**src/rtl/inst_fetch_resp.sv**
```systemverilog
// inst_fetch_resp: instruction-fetch responder sitting between the PC register
// and decode. It turns each enabled PC into a read of the synchronous
// instruction ROM. Returned words are held in a small FIFO together with their
// PCs and handed to decode over a valid/ready handshake. It stalls the PC
// register whenever the FIFO could not absorb another in-flight word, and it
// discards wrong-path fetches on flush.
//
// Optional feature: define IF_ALIGN_CHECK_EN to flag misaligned PCs.
// A misaligned entry is then delivered with inst_fault=1 and inst_out=0.
// Without the macro, inst_fault is tied low and pc[1:0] never affects data.

module inst_fetch_resp #(
    parameter int ADDR_WIDTH = 14,
    parameter int DEPTH      = 2
) (
    input  logic                  clk,
    input  logic                  rst,
    input  logic [ADDR_WIDTH-1:0] pc,
    input  logic                  chip_enable,
    input  logic                  flush,
    output logic                  stall,
    output logic                  rom_en,
    output logic [ADDR_WIDTH-3:0] rom_addr,
    input  logic [31:0]           rom_data,
    output logic                  inst_valid,
    output logic [31:0]           inst_out,
    output logic [ADDR_WIDTH-1:0] inst_pc,
    output logic                  inst_fault,
    input  logic                  id_ready
);

    // Occupancy plus one in-flight word reaches DEPTH+1, so this width never wraps.
    localparam int CW = $clog2(DEPTH + 2);
    localparam int PW = $clog2(DEPTH);

    logic [CW-1:0]         count;
    logic                  inflight;
    logic [PW-1:0]         wr_ptr;
    logic [PW-1:0]         rd_ptr;
    logic [ADDR_WIDTH-1:0] pending_pc;

    logic [31:0]           mem_data [DEPTH];
    logic [ADDR_WIDTH-1:0] mem_pc   [DEPTH];

    logic                  head_fault;
    logic                  pop;
    logic                  push;
    logic                  issue;
    logic [CW-1:0]         occupancy;
    logic [CW-1:0]         stall_limit;

`ifdef IF_ALIGN_CHECK_EN
    logic                  pending_fault;
    logic                  mem_fault [DEPTH];
`endif

    // Pointers wrap at DEPTH, which need not be a power of two.
    function automatic logic [PW-1:0] ptr_next(input logic [PW-1:0] p);
        return (p == PW'(DEPTH - 1)) ? '0 : p + PW'(1);
    endfunction

    // "count + inflight - pop >= DEPTH" is rewritten as a comparison against
    // DEPTH + pop, so there is no subtraction that could underflow.
    assign occupancy   = count + CW'(inflight);
    assign stall_limit = CW'(DEPTH) + CW'(pop);

    // Reset gates every handshake output low, so nothing leaks out of a
    // FIFO whose state has not been cleared yet.
    assign inst_valid = ~rst & (count != '0);
    assign pop        = inst_valid & id_ready & ~flush;
    assign stall      = ~rst & ~flush & (occupancy >= stall_limit);
    assign issue      = ~rst & chip_enable & ~stall & ~flush;
    assign push       = ~rst & inflight & ~flush;

    assign rom_en   = issue;
    assign rom_addr = pc[ADDR_WIDTH-1:2];

`ifdef IF_ALIGN_CHECK_EN
    assign head_fault = mem_fault[rd_ptr];
`else
    assign head_fault = 1'b0;
`endif

    // A faulted head never exposes ROM data.
    // An empty FIFO presents all-zero outputs.
    assign inst_fault = inst_valid & head_fault;
    assign inst_out   = (inst_valid & ~head_fault) ? mem_data[rd_ptr] : '0;
    assign inst_pc    = inst_valid ? mem_pc[rd_ptr] : '0;

    // Control state: occupancy, pointers and the single in-flight request.
    always_ff @(posedge clk) begin
        if (rst) begin
            count      <= '0;
            inflight   <= 1'b0;
            wr_ptr     <= '0;
            rd_ptr     <= '0;
            pending_pc <= '0;
`ifdef IF_ALIGN_CHECK_EN
            pending_fault <= 1'b0;
`endif
        end else if (flush) begin
            count    <= '0;
            inflight <= 1'b0;
            wr_ptr   <= '0;
            rd_ptr   <= '0;
        end else begin
            inflight <= issue;
            if (issue) begin
                pending_pc <= pc;
`ifdef IF_ALIGN_CHECK_EN
                pending_fault <= (pc[1:0] != 2'b00);
`endif
            end
            if (push) begin
                wr_ptr <= ptr_next(wr_ptr);
            end
            if (pop) begin
                rd_ptr <= ptr_next(rd_ptr);
            end
            if (push && !pop) begin
                count <= count + CW'(1);
            end else if (pop && !push) begin
                count <= count - CW'(1);
            end
        end
    end

    // FIFO storage is written at the tail when a ROM word returns on the correct path.
    always_ff @(posedge clk) begin
        if (push) begin
            mem_data[wr_ptr] <= rom_data;
            mem_pc[wr_ptr]   <= pending_pc;
`ifdef IF_ALIGN_CHECK_EN
            mem_fault[wr_ptr] <= pending_fault;
`endif
        end
    end

endmodule

```
**config.mk**
```make
export PLATFORM = ihp-sg13g2
export DESIGN_NAME = inst_fetch_resp
export DESIGN_NICKNAME = d
export VERILOG_FILES = /design/src/rtl/inst_fetch_resp.sv
export SDC_FILE = /design/constraint.sdc
export NUM_CORES = 1
export LEC_CHECK = 0
export BUFFER_PORTS_ARGS = -buffer_cell sg13g2_buf_1
export CELL_PAD_IN_SITES_DETAIL_PLACEMENT = 0
export CELL_PAD_IN_SITES_GLOBAL_PLACEMENT = 1
export CORE_MARGIN = 18
export CORE_UTILIZATION = 30
export CTS_CLUSTER_DIAMETER = 100
export CTS_CLUSTER_SIZE = 5
export DETAILED_ROUTE_END_ITERATION = 6
export PLACE_DENSITY_LB_ADDON = 0.1
export SETUP_SLACK_MARGIN = 0.05
export SKIP_CTS_REPAIR_TIMING = 1
export SLEW_MARGIN = 20
export SYNTH_ARGS = -nofsm -noshare
export SYNTH_HDL_FRONTEND = slang
export SYNTH_SLANG_ARGS = --single-unit
```
**constraint.sdc**
```tcl
create_clock -name clk -period 1.3 [get_ports clk]
set_input_delay 0.195 -clock clk [delete_from_list [all_inputs] [get_ports clk]]
set_output_delay 0.195 -clock clk [all_outputs]
set_load 0.005 [all_outputs]
```
==> results of run 1 <==
## state kept, by name, summed over array words and instances (netlist names), named ones only
signal,flops
mem_data,64
rd_ptr,1
wr_ptr,1
pending_pc,14
count,2
mem_pc,28
inflight,1
## cells in the final DEF, fill, tap and decap left out, types with 3 or more instances in the layout
master / n
buf_1: 105
nor2_1: 37
a21oi_1: 44
dfrbpq_2: 4
nor2b_2: 3
a21oi_2: 4
nor2_2: 17
tiehi: 112
dfrbpq_1: 108
buf_8: 23
nor2b_1: 73
buf_4: 7
buf_2: 36
mux2_1: 103
mux2_2: 4
buf_16: 21
## worst max-delay path, cell delays in order, from the launching register on
cell and delay [ns]:
dfrbpq_2 0.19, buf_2 0.09, nor2b_2 0.09, and2_2 0.10
nor3_2 0.10, and3_1 0.13, buf_2 0.08
## metrics by stage
stage / setup TNS [ns] / instance area [um^2]
floorplan: 0 / 10500
global placement: 0 / 11500
detailed placement: 0 / 11500
CTS: -2.55 / 12200
global route: -0.656 / 12800
finish: 0 / 12800
## final timing paths
| path | endpoint | slack (ns) |
|---|---|---|
| worst min register to register | mem_data[0][4]$_DFFE_PP_ | 0.31 |
| worst min-delay path | inflight$_SDFF_PP0_ | 0.08 |
| worst max register to register | pending_pc[8]$_SDFFE_PP0P_ | 0.13 |
| worst max-delay path | rom_en | 0.03 |
## metal layers
layer / routed length, um / share of wire [%]
Metal4: 68 / 0.39
Metal2: 9000 / 52
Metal5: 0 / 0
Metal3: 8220 / 48
## area by class of cell
class	count	area [um^2]	area share [%]
inverters	2	10.9	0.0850
flip-flops and latches	112	5490	42.9
multi-input cells	304	3790	29.6
tie cells	113	820	6.41
clock buffers	17	749	5.85
repair buffers	175	1940	15.1
## report_power, final
part / internal [mW] / switching (mW) / total [mW]
logic: 0.382 / 0.248 / 0.629
clock network: 1.84 / 0.953 / 2.80
registers: 5.10 / 0.0986 / 5.20
## cell families after synthesis
group,count (synthesis),share of synthesized area (%)
XOR/XNOR,3,0.451
AO/OA/AOI/OAI,50,4.76
AND/OR/NAND/NOR,144,13.0
other,2,0.150
flip-flops,112,56.8
buffers and inverters,48,4.66
multiplexers,107,20.2
==> run_results.csv, run 1 <==
group,metric,value,unit
pwr,cellPowerDensity,674,mW/mm^2
place,finalWeightedCongestion,0.539,
timing,finalWorstSetupSlack,0.0275,ns
synthesis,seq_area_frac_synth,56.8,%
final_layout,fin_nets,776,
grt,grt_pass1_wl,26700,um
pwr,total_power,8.63,mW
clock_tree,path_clk_slew,0.03,ns
grt,use_metal4,0,%
grt,grt-ovfl-total,0,
timing,period_share,97.9,%
setup_path,cp-startpoint,"count[1]$_SDFFE_PP0P_",
synthesis,netlist_instances,466,
routing,drt_iter0_markers,121,
timing,hold_violations,0,
routing,route.antenna.remaining_nets,0,
timing,min_period,1.27,ns
floorplan,io_pins,113,
final_layout,drive_gt1_share,17.0,%
timing,worst_pin_slew,0.198,ns
pwr,leakagePower,1260,nW
floorplan,die_x,215,um
timing,fmax,786,MHz
run_status,violations,"fanout limit",
synthesis,yosysTopAreaCell,"dfrbpq_1",
routing,drc_errors,0,
synthesis,synth.most_common_cell,"dfrbpq_1",
final_layout,n_fill_cell,1972,
place,place_hpwl,13600,um
synthesis,syn-mean-instance-area,20.7,um^2
floorplan,start_util,30.3,%
floorplan,tap_cells,0,
floorplan,core-area,0.0318,mm^2
floorplan,chipHeight,215,um
grt,use_metal3,9.01,%
timing,relSlewSlack,92.1,%
synthesis,yosys-top-cells-count,"dfrbpq_1 (112), mux2_1 (103), nor2b_1 (75)",
final_layout,areaGrowthSynthToFinish,32.6,%
final_layout,antenna_cells,0,
setup_path,end_kind,"primary output",
setup_path,crit_type,"reg -> out",
setup_path,path_max_fanout,4,
setup_path,critPathRequiredTime,1.11,ns
timing,rsz0062_at_grt,"true",
timing,setup_viol_count_final,0,
routing,wl,17300,um
place,pre_cts_ws,0.0844,ns
grt,metal2_usage,11.8,%
worst_hold_path,hold_depth,2,
final_layout,layout.cells.non_filler,723,
clock_tree,clk_latency,0.30,ns
setup_path,r2r_cells,7,
floorplan,die_area,0.0464,mm^2
synthesis,yosysUniqueCellTypes,32,
timing,hold-worst-slack,0.0789,ns
timing,fin_skew,0.00328,ns
place,placedCellCount,696,
synthesis,synth_top_flop_cell,"dfrbpq_1",
synthesis,synth_area,0.00965,mm^2
grt,antenna_found_initial,0,
synthesis,yosys_warnings,1,
floorplan,num_rows,47,
setup_path,cp.arrival,1.08,ns
routing,first_pass_iters,4,
clock_tree,h-tree-depth,4,
routing,wl_per_cell,23.9,um
setup_path,r2r_start,"count[1]$_SDFFE_PP0P_",
worst_hold_path,hold_class,"in -> reg",
synthesis,yosys_register_bits,112,
timing,final_max_slew_viol_count,0,
run_status,status,"finished, violations left",
place,port-buffer-count,111,
clock_tree,cts_buffers,17,
timing,drv_fanout,1,
run,cap_viol_max_count,0,
clock_tree,cts.path.max_buffers,2,
routing,via_per_inst,4.96,
grt,grt_busiest_layer,"Metal2",
pwr,ir_worst_vdd,8.70,mV
clock_tree,cts-root-buf,"buf_8",
synthesis,synth_top_area_share,56.8,%
grt,grt_max_degree,17,
synthesis,synth.area.top_cells,"dfrbpq_1 (57%), mux2_1 (19%), nor2b_1 (7.0%)",
setup_path,crit_path_start_kind,"flip-flop",
grt,groute.usage.overall,5.13,%
routing,vias,3583,
grt,grt_pass1_vias,4074,
clock_tree,cts.sinks,112,
clock_tree,cts_tree,"done",
final_layout,final_util,40.2,%
worst_hold_path,hold_start,"chip_enable",
(Power assumes the default switching activity.)
==> run 2, diff against run 1 <==
--- a/config.mk
+++ b/config.mk
@@ -5,6 +5,7 @@
 export SDC_FILE = /design/constraint.sdc
 export NUM_CORES = 1
 export LEC_CHECK = 0
+export ABC_CLOCK_PERIOD_IN_PS = 1300
 export BUFFER_PORTS_ARGS = -buffer_cell sg13g2_buf_1
 export CELL_PAD_IN_SITES_DETAIL_PLACEMENT = 0
 export CELL_PAD_IN_SITES_GLOBAL_PLACEMENT = 1
@@ -14,7 +15,7 @@
 export CTS_CLUSTER_SIZE = 5
 export DETAILED_ROUTE_END_ITERATION = 6
 export PLACE_DENSITY_LB_ADDON = 0.1
-export SETUP_SLACK_MARGIN = 0.05
+export SETUP_SLACK_MARGIN = 0.5
 export SKIP_CTS_REPAIR_TIMING = 1
 export SLEW_MARGIN = 20
 export SYNTH_ARGS = -nofsm -noshare
==> run 2 against run 1 <==
The flow still finishes with violations (fanout limit); utilization is 4.1 points higher; sequential power hardly changed; routed wire length increased by 4.4%; final cell count grew 5.0%; clock power grew 6%; combinational power grew 11%; hold slack improved by 0.0058 ns; worst setup slack better by 0.020 ns; final area rose by 10%; via count increased by 3.7%; first-iteration DRC count is 21% higher; sequential share of layout area decreased by 4.0 points.
==> run_results.csv, run 2 (synthesis results as in run 1) <==
group,metric,value,unit
final_layout,top_register,"mem_data",
setup_path,cp.arrival,1.06,ns
pwr,leakagePower,1210,nW
floorplan,die_x,215,um
grt,grt_pass1_vias,4059,
timing,relSlewSlack,92.3,%
clock_tree,cts.sinks,112,
timing,fmax,799,MHz
setup_path,cpMaxStageDelayCell,"dfrbpq_2",
setup_path,crit_type,"reg -> out",
clock_tree,cts_tree,"done",
final_layout,final_cell_mix,"buf_1 (117), tiehi (112), dfrbpq_1 (108)",
floorplan,die_area,0.0464,mm^2
timing,fin_skew,0.00636,ns
setup_path,crit_top_cell,"buf_2",
floorplan,core-area,0.0318,mm^2
final_layout,seqCellArea,0.00549,mm^2
grt,antenna_found_initial,0,
timing,worst_pin_slew,0.193,ns
timing,hold-worst-slack,0.0847,ns
setup_path,crit_chain,"buf_8 -> buf_4 -> buf_2 -> nor2b_1 -> a21oi_1 -> nor2_2 -> buf_2",
timing,final_max_slew_viol_count,0,
pwr,p_sw_share,15.5,%
routing,drt_iter0_markers,146,
setup_path,end_kind,"primary output",
final_layout,design_area,0.0141,mm^2
final_layout,antenna_cells,0,
clock_tree,cts_buffers,17,
grt,groute.usage.overall,5.13,%
timing,period_share,96.3,%
pwr,seq_power_share,58.7,%
final_layout,layout.cells.non_filler,759,
clock_tree,h-tree-depth,4,
pwr,total_power,8.87,mW
timing,min_period,1.25,ns
routing,drc_errors,0,
pwr,power_switching,1.37,mW
timing,fin_tns_setup,0,ns
floorplan,tap_cells,0,
clock_tree,clk_latency,0.31,ns
final_layout,reg.largest.list,"mem_data: 64 flops, mem_pc: 28 flops, pending_pc: 14 flops",
clock_tree,cts-root-buf,"buf_8",
timing,rsz0062_at_grt,"true",
final_layout,final_common_cell,"buf_1",
final_layout,n_fill_cell,1902,
place,place_area,0.0115,mm^2
place,pre_cts_ws,0.0743,ns
floorplan,num_rows,47,
floorplan,io_pins,113,
place,placedCellCount,697,
final_layout,drive_gt1_share,23.5,%
worst_hold_path,hold_class,"in -> reg",
pwr,p_int,7.49,mW
setup_path,max_stage_delay,0.20,ns
setup_path,critPathRequiredTime,1.11,ns
routing,route.antenna.remaining_nets,0,
clock_tree,path_clk_slew,0.03,ns
final_layout,final_util,44.3,%
pwr,ir_worst_vdd,11.3,mV
final_layout,areaGrowthSynthToFinish,46.1,%
timing,finalWorstSetupSlack,0.0479,ns
final_layout,multi_input_area,0.00391,mm^2
grt,grt-ovfl-total,0,
routing,vias,3714,
grt,grt_pass1_wl,26800,um
final_layout,fin_nets,797,
run_status,violations,"fanout limit",
routing,first_pass_iters,4,
setup_path,crit_path_start_kind,"flip-flop",
grt,grt_max_degree,17,
place,finalWeightedCongestion,0.525,
floorplan,chipHeight,215,um
routing,wl,18000,um
run_status,status,"finished, violations left",
final_layout,largest_reg_flops,64,
clock_tree,cts.path.max_buffers,2,
pwr,combPwrFrac,7.9,%
place,place_hpwl,13900,um
setup_path,path_max_fanout,8,
routing,via_per_inst,4.89,
pwr,cellPowerDensity,629,mW/mm^2
place,port-buffer-count,111,
pwr,pwr-share-clk,33.5,%
floorplan,start_util,30.3,%
timing,drv_fanout,1,
timing,setup_viol_count_final,0,
run,cap_viol_max_count,0,
timing,hold_violations,0,
routing,wl_per_cell,23.8,um
## run 2: routing by layer
metal | vias to the layer above | wire length [um] | part of all wire (%) | track usage [%]
Metal1 | 2106 | - | - | -
Metal2 | 1604 | 9590 | 53 | 11.8
Metal3 | 4 | 8440 | 47 | 8.98
Metal4 | 0 | 21 | 0.12 | 0
Metal5 | - | 0 | 0 | 0
## run 2: final timing paths
path / startpoint / end / slack (ns) / depth (start not counted)
worst max-delay path: flip-flop / inst_out[31] / 0.05 / 7
worst min-delay path: chip_enable / inflight$_SDFF_PP0_ / 0.08 / 2
worst max register to register: inflight$_SDFF_PP0_ / pending_pc[11]$_SDFFE_PP0P_ / 0.14 / 7
worst min register to register: mem_pc[0][5]$_DFFE_PP_ / mem_pc[0][5]$_DFFE_PP_ / 0.31 / 1
## run 2: critical path, delay by kind of cell (launching register included)
family	cells	cell delay [ns]
AO/OA/AOI/OAI	1	0.09
AND/OR/NAND/NOR	2	0.09
flip-flops	1	0.20
buffers and inverters	4	0.38
## run 2: power groups by stage
stage	Clock [mW]	Combinational [mW]	Sequential (mW)
2_1_floorplan	0	0.514	5.21
3_3_place_gp	0	0.613	5.24
3_5_place_dp	0	0.616	5.25
4_1_cts	3.06	0.623	5.20
5_1_grt	3.19	0.774	5.22
6_report	2.97	0.696	5.20
## run 2: layout make-up
class | count | area share (%)
inverter | 2 | 0.116
multi-input combinational | 304 | 27.7
clock buffer | 32 | 6.09
sequential | 112 | 39.0
tie | 113 | 5.82
timing repair buffer | 196 | 21.3
==> run 3, diff against run 2 <==
--- a/config.mk
+++ b/config.mk
@@ -5,7 +5,7 @@
 export SDC_FILE = /design/constraint.sdc
 export NUM_CORES = 1
 export LEC_CHECK = 0
-export ABC_CLOCK_PERIOD_IN_PS = 1300
+export ABC_CLOCK_PERIOD_IN_PS = 1200
 export BUFFER_PORTS_ARGS = -buffer_cell sg13g2_buf_1
 export CELL_PAD_IN_SITES_DETAIL_PLACEMENT = 0
 export CELL_PAD_IN_SITES_GLOBAL_PLACEMENT = 1
==> constraint.sdc (replaced) <==
create_clock -name clk -period 1.2 [get_ports clk]
set_input_delay 0.18 -clock clk [delete_from_list [all_inputs] [get_ports clk]]
set_output_delay 0.18 -clock clk [all_outputs]
set_load 0.005 [all_outputs]
==> run 3 against run 2 <==
The run ends with fanout limit, setup timing unresolved; total power up 8.3%; utilization shrank 1.6 points; combinational power is 6.0% higher; clock power up 8.8%; flip-flop and latch count stayed put; sequential power is 8.5% higher; hold slack got worse by 0.013 ns; routed wire length grew 2.6%; largest cell class unchanged; worst setup slack worse by 0.11 ns; register-to-register slack got worse by 0.10 ns; clock-buffer cell count stayed put.
==> run_results.csv, run 3 (synthesis results as in run 1) <==
group,metric,value,unit
floorplan,die_x,215,um
clock_tree,cts-root-buf,"buf_8",
routing,via_per_inst,4.83,
routing,metal4_length,46,um
grt,grt-ovfl-total,0,
place,place_hpwl,14300,um
clock_tree,cts_buffers,17,
timing,drv_fanout,1,
final_layout,final_cell_mix,"buf_1 (139), tiehi (112), dfrbpq_1 (108)",
place,pre_cts_ws,-0.0431,ns
final_layout,largest_reg_flops,64,
timing,relSlewSlack,93.1,%
final_layout,top_register,"mem_data",
clock_tree,cts_tree,"done",
setup_path,worstReg2RegEnd,"pending_pc[0]$_SDFFE_PP0P_",
setup_path,crit_top_cell,"buf_1",
routing,first_pass_iters,4,
run_status,violations,"fanout limit, setup timing",
setup_path,path_buf_inv,3,
clock_tree,path_clk_slew,0.03,ns
worst_hold_path,hold_start,"chip_enable",
run,cap_viol_max_count,0,
timing,hold_violations,0,
timing,final_max_slew_viol_count,0,
final_layout,seqCellArea,0.00549,mm^2
grt,antenna_found_initial,0,
routing,route.antenna.remaining_nets,0,
final_layout,reg.largest.list,"mem_data: 64 flops, mem_pc: 28 flops, pending_pc: 14 flops",
setup_path,rrSetupSlack,0.04,ns
place,place_area,0.0116,mm^2
setup_path,path_max_fanout,7,
final_layout,drive_gt1_share,20.3,%
setup_path,max_stage_delay,0.21,ns
routing,dr_wl_metal3,8650,um
routing,wl_per_cell,24.4,um
timing,finalWorstSetupSlack,-0.0576,ns
place,port-buffer-count,111,
final_layout,design_area,0.0136,mm^2
timing,fmax,795,MHz
final_layout,areaGrowthSynthToFinish,40.9,%
setup_path,crit_family,"buffers and inverters",
routing,wl,18500,um
clock_tree,h-tree-depth,4,
setup_path,critPathRequiredTime,1.02,ns
setup_path,end_kind,"primary output",
setup_path,crit_chain,"o21ai_1 -> buf_4 -> buf_1 -> nor2_2 -> buf_1",
timing,rsz0062_at_grt,"true",
place,placedCellCount,700,
timing,fin_tns_setup,-1.21,ns
clock_tree,cts.path.max_buffers,2,
final_layout,antenna_cells,0,
place,finalWeightedCongestion,0.520,
setup_path,cp.arrival,1.08,ns
floorplan,chipHeight,215,um
grt,grt_pass1_vias,4109,
setup_path,crit_path_start_kind,"flip-flop",
grt,grt_pass1_wl,27900,um
routing,wl_metal2,9830,um
worst_hold_path,hold_depth,2,
final_layout,final_util,42.8,%
pwr,ir_worst_vdd,6.38,mV
clock_tree,cts.sinks,112,
timing,setup_viol_count_final,49,
floorplan,tap_cells,0,
pwr,leakagePower,1230,nW
routing,drc_errors,0,
grt,grt_max_degree,17,
grt,groute.usage.overall,5.42,%
floorplan,start_util,30.3,%
final_layout,layout.cells.non_filler,759,
floorplan,die_area,0.0464,mm^2
timing,fin_skew,0.00417,ns
timing,period_share,105,%
floorplan,core-area,0.0318,mm^2
routing,vias,3668,
pwr,cellPowerDensity,706,mW/mm^2
routing,drt_iter0_markers,104,
final_layout,final_common_cell,"buf_1",
final_layout,multi_input_area,0.00389,mm^2
setup_path,cpMaxStageDelayCell,"dfrbpq_2",
setup_path,r2r_start,"count[0]$_SDFFE_PP0P_",
setup_path,r2r_cells,8,
final_layout,n_fill_cell,1918,
setup_path,crit_type,"reg -> out",
clock_tree,clk_latency,0.30,ns
final_layout,fin_nets,797,
floorplan,num_rows,47,
worst_hold_path,hold_class,"in -> reg",
timing,min_period,1.26,ns
floorplan,io_pins,113,
timing,worst_pin_slew,0.174,ns
worst_hold_path,hold_end,"inflight$_SDFF_PP0_",
run_status,status,"finished, violations left",
[run 3: cell count changes in the layout (fill, tap and decap cells not counted), moves of 7 or more]
| cell | change |
|---|---|
| a21oi_1 | +9 |
| buf_1 | +22 |
| a21oi_2 | -9 |
| buf_4 | -7 |
| buf_16 | -12 |
[run 3: per-stage QoR]
stage	total power [mW]	hold slack [ns]
global route	9.94	0.0462
detailed placement	6.37	0.308
floorplan	6.21	0.270
finish	9.60	0.0715
CTS	9.66	0.0405
global placement	6.36	0.307
[run 3: power breakdown]
group / total [mW] / internal (mW) / switching, mW
Clock: 3.23 / 2.14 / 1.09
Combinational: 0.738 / 0.440 / 0.298
Sequential: 5.64 / 5.53 / 0.109
Total: 9.60 / 8.10 / 1.50
[run 3: routing by layer]
layer,up-vias,GRT usage (%),part of all wire [%]
Metal5,-,0,0
Metal4,0,0,0.25
Metal3,6,9.37,47
Metal2,1552,12.6,53
Metal1,2110,-,-
[run 3: layout make-up]
cell class / instances / share of cell area, %
Clock buffer: 32 / 6.31
Tie cell: 113 / 6.03
Timing Repair Buffer: 196 / 18.5
Sequential cell: 112 / 40.4
Multi-Input combinational cell: 304 / 28.6
Inverter: 2 / 0.120
[run 3: worst max path at each step]
stage | start | end | slack, ns | cells past startpoint
2_1_floorplan | inflight$_SDFF_PP0_ | pending_pc[10]$_SDFFE_PP0P_ | 0.08 | 6
3_3_place_gp | flush | mem_data[1][0]$_DFFE_PP_ | -0.04 | 6
3_5_place_dp | flush | mem_data[1][0]$_DFFE_PP_ | -0.04 | 6
4_1_cts | count[0]$_SDFFE_PP0P_ | inst_out[5] | -0.21 | 5
5_1_grt | count[1]$_SDFFE_PP0P_ | inst_out[7] | -0.17 | 5
6_report | count[1]$_SDFFE_PP0P_ | inst_out[8] | -0.06 | 5
